`src/rtl/calc_operand_sequencer_if.sv`:
```
// ============================================================================
// calc_operand_sequencer_if : operand entry / calculator bus for the sequencer
// Revision 1.0
// ============================================================================
`default_nettype none

interface calc_operand_sequencer_if;
   logic [3:0] sw;
   logic       enter;
   logic       clear;
   logic [3:0] calc_out;
   logic [3:0] a;
   logic [3:0] b;
   logic [2:0] op;
   logic [3:0] result;
   logic       result_valid;
   logic       err;
   logic [2:0] stage;

   // master: user controls plus calculator; slave: the sequencer itself
   modport master (
      output sw, enter, clear, calc_out,
      input  a, b, op, result, result_valid, err, stage
   );

   modport slave (
      input  sw, enter, clear, calc_out,
      output a, b, op, result, result_valid, err, stage
   );
endinterface

`default_nettype wire

```
`src/rtl/calc_operand_sequencer.sv`:
```
// ============================================================================
// calc_operand_sequencer : collects A/op/B from switches, waits for the
// calculator to settle, then captures and holds its result.  Revision 1.0
// ============================================================================
`default_nettype none

module calc_operand_sequencer #(
   parameter int SETTLE_CYCLES = 2
) (
   input  logic                      clk,
   input  logic                      rst_n,
   calc_operand_sequencer_if.slave   bus
);

   localparam logic [2:0] c_GET_A  = 3'b000;
   localparam logic [2:0] c_GET_OP = 3'b001;
   localparam logic [2:0] c_GET_B  = 3'b010;
   localparam logic [2:0] c_SETTLE = 3'b011;
   localparam logic [2:0] c_SHOW   = 3'b100;

   localparam logic [2:0] c_OP_NOT = 3'b010;
   localparam logic [2:0] c_OP_DIV = 3'b111;

   // The counter spans the whole settle window; capture happens on the edge
   // after it has reached zero, giving SETTLE_CYCLES+1 edges from final enter.
   localparam logic [3:0] c_SETTLE_LOAD = 4'(SETTLE_CYCLES);

   logic [2:0] r_state;
   logic [2:0] w_next_state;
   logic [3:0] r_cnt;
   logic [3:0] r_a;
   logic [3:0] r_b;
   logic [2:0] r_op;
   logic [3:0] r_result;
   logic       r_result_valid;
   logic       r_err;

   logic       w_capture;
   logic       w_div_zero;
   logic       w_op_is_not;

   assign w_capture   = (r_state == c_SETTLE) && (r_cnt == 4'd0);
   assign w_div_zero  = (r_op == c_OP_DIV) && (r_b == 4'd0);
   assign w_op_is_not = (bus.sw[2:0] == c_OP_NOT);

   // ---------------------------------------------------------------- state reg
   always_ff @(posedge clk) begin
      if (!rst_n) begin
         r_state <= c_GET_A;
      end else begin
         r_state <= w_next_state;
      end
   end

   // --------------------------------------------------------------- next state
   always_comb begin
      w_next_state = r_state;
      if (bus.clear) begin
         w_next_state = c_GET_A;
      end else begin
         case (r_state)
            c_GET_A:  if (bus.enter) w_next_state = c_GET_OP;
            c_GET_OP: if (bus.enter) w_next_state = w_op_is_not ? c_SETTLE : c_GET_B;
            c_GET_B:  if (bus.enter) w_next_state = c_SETTLE;
            c_SETTLE: if (r_cnt == 4'd0) w_next_state = c_SHOW;
            c_SHOW:   if (bus.enter) w_next_state = c_GET_OP;
            default:  w_next_state = c_GET_A;
         endcase
      end
   end

   // ----------------------------------------------------------- datapath regs
   always_ff @(posedge clk) begin
      if (!rst_n || bus.clear) begin
         r_cnt          <= 4'd0;
         r_a            <= 4'd0;
         r_b            <= 4'd0;
         r_op           <= 3'd0;
         r_result       <= 4'd0;
         r_result_valid <= 1'b0;
         r_err          <= 1'b0;
      end else begin
         case (r_state)
            c_GET_A: begin
               if (bus.enter) r_a <= bus.sw;
            end
            c_GET_OP: begin
               if (bus.enter) begin
                  r_op <= bus.sw[2:0];
                  if (w_op_is_not) begin
                     r_b   <= 4'd0;
                     r_cnt <= c_SETTLE_LOAD;
                  end
               end
            end
            c_GET_B: begin
               if (bus.enter) begin
                  r_b   <= bus.sw;
                  r_cnt <= c_SETTLE_LOAD;
               end
            end
            c_SETTLE: begin
               if (w_capture) begin
                  r_result       <= w_div_zero ? 4'd0 : bus.calc_out;
                  r_err          <= w_div_zero;
                  r_result_valid <= 1'b1;
               end else begin
                  r_cnt <= r_cnt - 4'd1;
               end
            end
            c_SHOW: begin
               // chain the held result in as the next A operand
               if (bus.enter) begin
                  r_a            <= r_result;
                  r_result_valid <= 1'b0;
                  r_err          <= 1'b0;
               end
            end
            default: begin
               r_cnt <= 4'd0;
            end
         endcase
      end
   end

   // ------------------------------------------------------------------ outputs
   always_comb begin
      bus.stage        = r_state;
      bus.a            = r_a;
      bus.b            = r_b;
      bus.op           = r_op;
      bus.result       = r_result;
      bus.result_valid = r_result_valid;
      bus.err          = r_err;
   end

endmodule

`default_nettype wire

```
`src/flat_wrapper.sv`:
```
// flat-port wrapper written by rule: the top's interface ports become plain ports
module calc_operand_sequencer_flat 
#(
   parameter int SETTLE_CYCLES = 2
)
  (clk, rst_n, bus_sw, bus_enter, bus_clear, bus_calc_out, bus_a, bus_b, bus_op, bus_result, bus_result_valid, bus_err, bus_stage);
  calc_operand_sequencer_if bus_i ();
  input  logic clk;
  input  logic rst_n;
  input wire logic [$bits(bus_i.sw)-1:0] bus_sw;
  input wire logic [$bits(bus_i.enter)-1:0] bus_enter;
  input wire logic [$bits(bus_i.clear)-1:0] bus_clear;
  input wire logic [$bits(bus_i.calc_out)-1:0] bus_calc_out;
  output wire logic [$bits(bus_i.a)-1:0] bus_a;
  output wire logic [$bits(bus_i.b)-1:0] bus_b;
  output wire logic [$bits(bus_i.op)-1:0] bus_op;
  output wire logic [$bits(bus_i.result)-1:0] bus_result;
  output wire logic [$bits(bus_i.result_valid)-1:0] bus_result_valid;
  output wire logic [$bits(bus_i.err)-1:0] bus_err;
  output wire logic [$bits(bus_i.stage)-1:0] bus_stage;
  assign bus_i.sw = bus_sw;
  assign bus_i.enter = bus_enter;
  assign bus_i.clear = bus_clear;
  assign bus_i.calc_out = bus_calc_out;
  assign bus_a = bus_i.a;
  assign bus_b = bus_i.b;
  assign bus_op = bus_i.op;
  assign bus_result = bus_i.result;
  assign bus_result_valid = bus_i.result_valid;
  assign bus_err = bus_i.err;
  assign bus_stage = bus_i.stage;
  calc_operand_sequencer #(.SETTLE_CYCLES(SETTLE_CYCLES)) u_core (.clk(clk), .rst_n(rst_n), .bus(bus_i));
endmodule
```
`config.mk`:
```
export PLATFORM = ihp-sg13g2
export DESIGN_NAME = calc_operand_sequencer_flat
export DESIGN_NICKNAME = d
export VERILOG_FILES = /design/src/rtl/calc_operand_sequencer_if.sv /design/src/rtl/calc_operand_sequencer.sv /design/src/flat_wrapper.sv
export SDC_FILE = /design/constraint.sdc
export NUM_CORES = 1
export LEC_CHECK = 0
export ABC_AREA = 0
export BUFFER_PORTS_ARGS = -buffer_cell sg13g2_buf_2
export CAP_MARGIN = 15
export CORE_MARGIN = 20
export CORE_UTILIZATION = 54
export DETAILED_ROUTE_END_ITERATION = 12
export PLACE_DENSITY = 0.92
export SLEW_MARGIN = 20
export SYNTH_ARGS = -nofsm -noshare
export SYNTH_HDL_FRONTEND = slang
export SYNTH_SLANG_ARGS = --single-unit
```
`constraint.sdc`:
```
create_clock -name clk -period 1.3 [get_ports clk]
set_input_delay 0.13 -clock clk [delete_from_list [all_inputs] [get_ports clk]]
set_output_delay 0.13 -clock clk [all_outputs]
set_load 0.01 [all_outputs]
```
==> results of run 1 <==
-- logic make-up after synthesis --
| family | synth area share (%) |
|---|---|
| compound gates | 10.28 |
| xor+xnor | 0.6280 |
| buf+inv | 4.396 |
| flops | 50.87 |
| mux | 1.570 |
| other cells | 0.3140 |
| simple gates | 31.95 |
-- power by group through the flow --
stage	Combinational [mW]	Sequential, mW	Clock, mW
3_5_place_dp	0.0808	1.02	0
6_report	0.0841	1.00	0.219
5_1_grt	0.0939	1.00	0.251
2_1_floorplan	0.0484	1.02	0
4_1_cts	0.0811	1.00	0.229
3_3_place_gp	0.0778	1.02	0
-- layout make-up --
class | instances | area (um^2) | area share, %
Multi-Input combinational cell | 107 | 1027 | 36.85
Timing Repair Buffer | 41 | 353.8 | 12.70
Sequential cell | 24 | 1176 | 42.19
Tie cell | 24 | 174.2 | 6.250
Inverter | 2 | 10.89 | 0.3906
Clock buffer | 5 | 45.36 | 1.628
-- layer usage --
metal   GRT usage (%)  up-vias
Metal1              -      618
Metal4         0.2238        0
Metal3          9.263       39
Metal2          17.86      548
Metal5              0        -
-- through the flow --
stage	util [%]	instances	setup slack (ns)	area, um^2
final	71.11	203	0.08746	2787
after global routing	71.11	203	0.01739	2787
after CTS	71.11	203	0.1127	2787
after detailed placement	69.95	198	0.1234	2742
after global placement	69.95	198	0.2306	2742
after floorplan	-	164	0.3489	2478
-- synth_stat cells, types with 3 or more instances --
cell type   n
nand2b_1    8
nand4_1     6
a21oi_1    10
o21ai_1    10
nand2_1    12
dfrbpq_1   24
nor3_1      9
a22oi_1     4
nand3b_1    4
nor2b_1     6
nor2_1     17
and2_1      3
buf_1       4
nor4_1      6
-- flip-flops by register name, summed over array words and instances (netlist names) --
name                     flops
u_core.bus.a                 4
u_core.bus.b                 4
u_core.bus.err               1
u_core.bus.op                3
u_core.bus.result            4
u_core.bus.result_valid      1
u_core.bus.stage             3
u_core.r_cnt                 4
-- worst register-to-register path: stages (launching register included) --
cell and delay [ns]:
dfrbpq_1 0.24, nor4_2 0.23, nand3_1 0.28, buf_1 0.18, a22oi_1 0.11, nor2_1 0.06
-- worst max path at each step --
stage,startpoint,to,slack [ns]
after floorplan,u_core.bus.stage[0],u_core.r_cnt[1],0.35
after global routing,u_core.bus.stage[0],u_core.bus.op[0],0.02
after CTS,u_core.r_cnt[0],u_core.bus.result[1],0.11
after global placement,u_core.r_cnt[0],u_core.bus.result[3],0.23
after detailed placement,u_core.r_cnt[0],u_core.bus.result[1],0.12
final,u_core.r_cnt[0],u_core.bus.result[1],0.09
==> out/metrics.yaml, run 1 <==
routing:
  metal2Wirelength_um: 2617
  firstDrtPassIters: 4
  routed_wl_um: 4865
  postRouteAntennaNets: 0
  route.metal4.wl_um: 181
  drt-initial-drc-count: 171
  num_vias: 1205
  via_per_inst: 5.936
  wl_per_cell_um: 23.97
  drc: 0
  metal3_length_um: 2066
  highest_layer: "Metal4"
timing:
  fin_crit_sh_pct: 93.27
  finalSetupViolCount: 0
  report.final.slew_viol_count: 0
  worst_slew_pin_slew_ns: 0.3674
  rsz0062_at_grt: "false"
  finalHoldViolations: 0
  finalCriticalPeriod_ns: 1.213
  hold-worst-slack_ns: 0.1096
  skew_ns: 0.007461
  fmax_mhz: 824.7
  relSlewSlack_pct: 85.35
  drv_fanout: 0
  tns_ns: 0
floorplanning:
  io_pins: 32
  die-width_um: 105.4
  core_area_mm2: 0.003919
  taps: 0
  rows: 16
  die_height_um: 105.4
  start_util_pct: 58.98
  fp.dieArea_mm2: 0.01111
placement:
  dpl.hpwl_um: 4079
  io_buffers: 31
  gp_congestion: 0.5264
power_and_ir_drop:
  p_leak_nw: 82.11
  seqPwrFrac_pct: 76.8
  p_clk_share_pct: 16.8
  p_total_mw: 1.308
  pwr-share-comb_pct: 6.4
  vdd_drop_max_mv: 5.054
  p_switching_mw: 0.1991
  p_per_area_mw_per_mm2: 469.2
  p_int_mw: 1.109
  switching_share_pct: 15.22
global_route:
  grt_max_degree: 9
  first_global_vias: 1215
  groute.usage.overall_pct: 6.538
  gr-total-overflow: 0
  grt_pass1_wl_um: 7819
  grt_antenna_before_repair: 0
worst_setup_path:
  arrival_ns: 1.30
  reg2reg_from: "u_core.r_cnt[0]"
  rrSetupSlack_ns: 0.09
  worstPathCellList: "nor4_2 > nand3_1 > buf_1 > a22oi_1 > nor2_1"
  worstSetupPathType: "reg -> reg"
  r2r-end: "u_core.bus.result[1]"
  path_depth: 5
  end_kind: "flop"
  critPathBufInv: 1
  required_ns: 1.38
  slowest_delay_ns: 0.28
  path_max_fanout: 6
  critPathSlowestCell: "nand3_1"
  start_kind: "flop"
  crit_family: "simple AND/OR/NAND/NOR gates"
  rr_worst_depth: 5
min_path:
  hold_class: "in -> reg"
  min_to: "u_core.bus.result[0]"
  hp-start: "bus_calc_out[0]"
  worstHoldPathCells: 3
clocking:
  ctsHoldBuffers: 0
  cts-root-buf: "buf_2"
  clk_latency_ns: 0.19
  cts_num_sinks: 24
  cts_buffers: 5
  cts-resized-gates: 0
  cts.htree.levels: 2
  cts_setup_buffers: 0
  clk_path_buf_depth: 2
  clk_pin_slew_ns: 0.07
  cts_tree: "done"
logic_synthesis:
  synthFlopType: "dfrbpq_1"
  yosys_warnings: 1
  synth_top_area_share_pct: 50.87
  syn_area_mm2: 0.002312
  netlist_top_cells_area: "dfrbpq_1 (51%), nor2_1 (5.3%), a21oi_1 (3.9%), o21ai_1 (3.9%), nand2_1 (3.8%)"
  syn_inst: 141
  yosysTopAreaCell: "dfrbpq_1"
  yosysSeqAreaShare_pct: 50.87
  syn_avg_cell_area_um2: 16.39
  ys_seq_elements: 24
  synth_cell_types: 26
finish:
  nNetsFinal: 217
  drive_gt1_share_pct: 19.70
  antenna_cells: 0
  syn_to_final_growth_pct: 20.57
  mostFrequentLayoutCells: "buf_2 (36), dfrbpq_1 (24), tiehi (24)"
  fill_cells: 189
  final_common_cell: "buf_2"
outcome:
  status: "finished clean"
flow_run:
  max_cap_violations: 0
No activity file was read; power rests on OpenSTA's default activity.
==> inputs of run 2 (changes only) <==
Settings changed: BUFFER_PORTS_ARGS -buffer_cell sg13g2_buf_2 to not set, CORE_MARGIN 20 to not set, CORE_UTILIZATION 54 to 60, DONT_BUFFER_PORTS set to 1, PLACE_DENSITY 0.92 to 0.9, SETUP_SLACK_MARGIN set to 0.1.
==> run 2 against run 1 <==
Total power down 1.4%; register-to-register slack better by 0.08 ns; setup slack better by 0.075 ns; clock power up 2%; critical path depth up 1.
==> out/metrics.yaml, run 2 (synthesis results as in run 1) <==
power_and_ir_drop:
  p_per_area_mw_per_mm2: 508.4  # +8.3%
  vdd_drop_max_mv: 2.569  # -49%
  p_leak_nw: 79.08  # -3.7%
  pwr-share-comb_pct: 4.6  # -1.8 points
  p_clk_share_pct: 17.3  # +0.5 points
  p_switching_mw: 0.1930  # -3.0%
  switching_share_pct: 14.97  # -0.25 points
  seqPwrFrac_pct: 78.1  # +1.3 points
  p_int_mw: 1.096  # -1.1%
global_route:
  grt_antenna_before_repair: 0  # unchanged
  grt_max_degree: 10  # +1
  metal2_usage_pct: 21.32  # +3.5 points
  first_global_vias: 1115  # -8.2%
  groute.usage.overall_pct: 7.465  # +0.93 points
  gr-usage-metal3_pct: 10.08  # +0.82 points
  grt_pass1_wl_um: 7466  # -4.5%
  use_metal4_pct: 0  # -0.22 points
  gr-total-overflow: 0  # unchanged
  busiest_layer: "Metal2"
timing:
  finalCriticalPeriod_ns: 1.137  # -0.07510 ns
  tns_ns: 0  # unchanged
  relSlewSlack_pct: 88.01  # +2.7 points
  report.final.slew_viol_count: 0  # unchanged
  drv_fanout: 0  # unchanged
  fin_crit_sh_pct: 87.50  # -5.8 points
  finalHoldViolations: 0  # unchanged
  fmax_mhz: 879.2  # +6.6%
  finalSetupViolCount: 0  # unchanged
  worst_slew_pin_slew_ns: 0.3008  # -0.06663 ns
  rsz0062_at_grt: "false"
  skew_ns: 0.007267  # -0.0001932 ns
  fin_ws_ns: 0.1626  # +0.07510 ns
worst_setup_path:
  worstSetupPathType: "reg -> reg"
  path_max_fanout: 6  # unchanged
  start_kind: "flop"
  end_kind: "flop"
  required_ns: 1.39  # about the same
  arrival_ns: 1.23  # -0.07 ns
routing:
  via_per_inst: 6.676  # +12%
  drt-initial-drc-count: 151  # -12%
  num_vias: 1155  # -4.1%
  postRouteAntennaNets: 0  # unchanged
  routed_wl_um: 4553  # -6.4%
  drc: 0  # unchanged
  wl_per_cell_um: 26.32  # +9.8%
  firstDrtPassIters: 4  # unchanged
floorplanning:
  rows: 16  # unchanged
  die_height_um: 97.07  # -7.9%
  taps: 0  # unchanged
  io_pins: 32  # unchanged
  die-width_um: 97.07  # -7.9%
  core_area_mm2: 0.003716  # -5.2%
  fp.dieArea_mm2: 0.009423  # -15%
  start_util_pct: 62.21  # +3.2 points
finish:
  stdcell_area_mm2: 0.002537  # -9.0%
  mostFrequentLayoutCells: "dfrbpq_1 (24), tiehi (24), nor2_1 (16)"
  drive_gt1_share_pct: 8.092  # -12 points
  antenna_cells: 0  # unchanged
  syn_to_final_growth_pct: 9.733
  fill_cells: 205  # +8.5%
  finalNonFillerCells: 173  # -15%
  nNetsFinal: 187  # -14%
  fin_util_pct: 68.26  # -2.8 points
clocking:
  cts_buffers: 5  # unchanged
  cts.htree.levels: 2  # unchanged
  cts-root-buf: "buf_2"
  clk_path_buf_depth: 2  # unchanged
  cts_num_sinks: 24  # unchanged
  cts_tree: "done"
  clk_pin_slew_ns: 0.06  # about the same
  clk_latency_ns: 0.20  # about the same
placement:
  io_buffers: 0  # -100%
  place_area_mm2: 0.002460  # -10%
  dp.cells: 167  # -16%
  dpl.hpwl_um: 3644  # -11%
  pre_cts_ws_ns: 0.1557  # +0.03228 ns
  gp_congestion: 0.4937  # -6.2%
flow_run:
  max_cap_violations: 0  # unchanged
min_path:
  hold_class: "in -> reg"
outcome:
  status: "finished clean"
[run 2: area by class of cell]
cell class	instances	area, um^2	share of cell area, %
clock buffers	5	45.36	1.788
flip-flops and latches	24	1176	46.35
repair buffers	11	88.91	3.505
multi-input cells	107	1041	41.06
tie cells	24	174.2	6.867
inverters	2	10.89	0.4292
[run 2: metal layers]
metal | vias to the layer above | routed length [um]
Metal1 | 562 | -
Metal2 | 534 | 2414
Metal3 | 57 | 1857
Metal4 | 2 | 270
Metal5 | - | 11
[run 2: critical path, cell delays in order, from the launching register on]
cell and delay (ns):
dfrbpq_1 0.25, nor4_2 0.24, nand3_1 0.15, buf_4 0.12, buf_1 0.11, a22oi_1 0.11, nor2_1 0.05
[run 2: per-stage QoR]
stage | hold slack, ns | total power, mW
finish | 0.02620 | 1.290
global route | 0.002727 | 1.334
CTS | 0.01996 | 1.294
detailed placement | 0.2442 | 1.082
global placement | 0.2451 | 1.080
floorplan | 0.2307 | 1.073
[run 2: final timing paths]
kind / from / to / slack, ns / depth (start not counted)
hold reg to reg: u_core.r_cnt[3] / u_core.r_cnt[3] / 0.31 / 1
hold / removal: bus_sw[3] / u_core.bus.b[3] / 0.03 / 2
setup reg to reg: u_core.r_cnt[0] / u_core.bus.result[2] / 0.16 / 6
setup / recovery: u_core.r_cnt[0] / u_core.bus.result[2] / 0.16 / 6
[run 2: repair_timing]
item	4_1_cts	5_1_grt
resized for setup	0	4
hold buffers	0	0
endpoints found under the setup margin	0	13
setup buffers	0	1
hold endpoints to repair	0	0
[run 2: power by group through the flow]
stage | Clock, mW | Combinational, mW | Sequential (mW)
6_report | 0.223 | 0.0597 | 1.01
5_1_grt | 0.262 | 0.0675 | 1.00
4_1_cts | 0.231 | 0.0559 | 1.01
3_5_place_dp | 0 | 0.0556 | 1.03
3_3_place_gp | 0 | 0.0536 | 1.03
2_1_floorplan | 0 | 0.0484 | 1.02
==> inputs of run 3 (changes only) <==
Settings changed: CELL_PAD_IN_SITES_DETAIL_PLACEMENT set to 0, CELL_PAD_IN_SITES_GLOBAL_PLACEMENT set to 1, CORE_MARGIN set to 35, CORE_UTILIZATION 60 to 48, PLACE_DENSITY 0.9 to 0.91.
==> run 3 against run 2 <==
Setup slack gained 0.041 ns; sequential power is essentially flat; flip-flop and latch count is the same.
==> out/metrics.yaml, run 3 (synthesis results as in run 1) <==
floorplanning:
  die_height_um: 139.4  # +44%
  io_pins: 32  # unchanged
  start_util_pct: 52.04  # -10 points
  fp.dieArea_mm2: 0.01943  # +110%
  taps: 0  # unchanged
  die-width_um: 139.4  # +44%
  rows: 17  # +1
  core_area_mm2: 0.004442  # +20%
finish:
  fill_cells: 246  # +20%
  fin_util_pct: 57.48  # -11 points
  antenna_cells: 0  # unchanged
  mostFrequentLayoutCells: "dfrbpq_1 (24), tiehi (24), nor2_1 (17)"
  drive_gt1_share_pct: 6.857  # -1.2 points
  syn_to_final_growth_pct: 10.44
  nNetsFinal: 189  # +1.1%
worst_setup_path:
  rrSetupSlack_ns: 0.20  # +0.04 ns
  critPathSlowestCell: "dfrbpq_1"
  arrival_ns: 1.19  # -0.04 ns
  start_kind: "flop"
  required_ns: 1.39  # about the same
  path_max_fanout: 7  # +1
  worstSetupPathType: "reg -> reg"
  end_kind: "flop"
  worstPathCellList: "buf_1 > nor2b_1 > and2_1 > nor4_2 > nor3_1 > a21o_1"
  slowest_delay_ns: 0.27  # +0.02 ns
placement:
  dpl.hpwl_um: 3980  # +9.2%
  io_buffers: 0  # unchanged
  gp_congestion: 0.5237  # +6.1%
global_route:
  first_global_vias: 1056  # -5.3%
  grt_antenna_before_repair: 0  # unchanged
  gr-total-overflow: 0  # unchanged
  groute.usage.overall_pct: 3.315  # -4.2 points
  grt_max_degree: 10  # unchanged
  grt_pass1_wl_um: 6984  # -6.5%
clocking:
  clk_pin_slew_ns: 0.06  # about the same
  clk_latency_ns: 0.20  # about the same
  cts_buffers: 5  # unchanged
  cts_tree: "done"
  cts.htree.levels: 2  # unchanged
  clk_path_buf_depth: 2  # unchanged
  cts-root-buf: "buf_2"
  cts_num_sinks: 24  # unchanged
routing:
  drt-initial-drc-count: 31  # -79%
  postRouteAntennaNets: 0  # unchanged
  drc: 0  # unchanged
  firstDrtPassIters: 4  # unchanged
  via_per_inst: 6.109  # -8.5%
  wl_per_cell_um: 27.40  # +4.1%
  num_vias: 1069  # -7.4%
  routed_wl_um: 4795  # +5.3%
timing:
  rsz0062_at_grt: "false"
  drv_fanout: 0  # unchanged
  fmax_mhz: 912.3  # +3.8%
  tns_ns: 0  # unchanged
  relSlewSlack_pct: 88.03  # about the same
  finalHoldViolations: 0  # unchanged
  skew_ns: 0.003198  # -0.004069 ns
  finalCriticalPeriod_ns: 1.096  # -0.04136 ns
  finalSetupViolCount: 0  # unchanged
  fin_crit_sh_pct: 84.31  # -3.2 points
  worst_slew_pin_slew_ns: 0.3002  # -0.0005696 ns
  report.final.slew_viol_count: 0  # unchanged
power_and_ir_drop:
  p_leak_nw: 125.0  # +58%
  p_per_area_mw_per_mm2: 502.5  # -1.1%
  vdd_drop_max_mv: 3.836  # +49%
flow_run:
  max_cap_violations: 0  # unchanged
outcome:
  status: "finished clean"
min_path:
  hold_class: "in -> reg"
-- run 3: where the power goes --
group	switching, mW	internal [mW]	total [mW]
logic	0.0406	0.0191	0.0597
clock network	0.138	0.0768	0.215
registers	0.00703	1.00	1.01
-- run 3: path summary, 6_finish.rpt --
| kind | startpoint | end | depth (start not counted) |
|---|---|---|---|
| max | u_core.bus.stage[0] | u_core.r_cnt[1] | 6 |
| max reg2reg | u_core.bus.stage[0] | u_core.r_cnt[1] | 6 |
| min reg2reg | u_core.r_cnt[3] | u_core.r_cnt[3] | 1 |
| min | bus_sw[0] | u_core.bus.b[0] | 2 |
-- run 3: per-stage QoR --
step / power [mW] / cell area (um^2) / cells / hold slack (ns) / setup slack, ns
after floorplan: 1.073 / 2478 / 164 / 0.2307 / 0.3489
after global placement: 1.083 / 2475 / 169 / 0.2404 / 0.1872
after detailed placement: 1.084 / 2475 / 169 / 0.2411 / 0.1869
after CTS: 1.293 / 2520 / 174 / 0.02116 / 0.1663
after global routing: 1.320 / 2553 / 175 / 0.008568 / 0.1211
final: 1.283 / 2553 / 175 / 0.02952 / 0.2039
-- run 3: per-layer routing --
metal   wire, um  part of all wire (%)  up-vias  GRT usage [%]
Metal5         0                     0        -              0
Metal4       162                   3.4        0              0
Metal3      2334                    49       34          5.880
Metal2      2298                    48      472          7.528
Metal1         -                     -      563              -
-- run 3: layout make-up --
| class | instances | area [um^2] | area share (%) |
|---|---|---|---|
| tie cells | 24 | 174.2 | 6.823 |
| multi-input cells | 107 | 1045 | 40.94 |
| repair buffers | 13 | 101.6 | 3.980 |
| inverters | 2 | 10.89 | 0.4264 |
| flip-flops and latches | 24 | 1176 | 46.06 |
| clock buffers | 5 | 45.36 | 1.777 |
-- run 3: critical path, delay by kind of cell (launching register included) --
family | cells | cell delay (ns)
flip-flops | 1 | 0.27
AO/OA/AOI/OAI | 1 | 0.11
buffers and inverters | 1 | 0.18
AND/OR/NAND/NOR | 4 | 0.44
-- run 3: repair_timing --
item	4_1_cts	5_1_grt
setup buffers	0	1
resized for setup	0	2
setup endpoints to repair	0	8
endpoints found under the hold margin	0	0
hold buffers	0	0
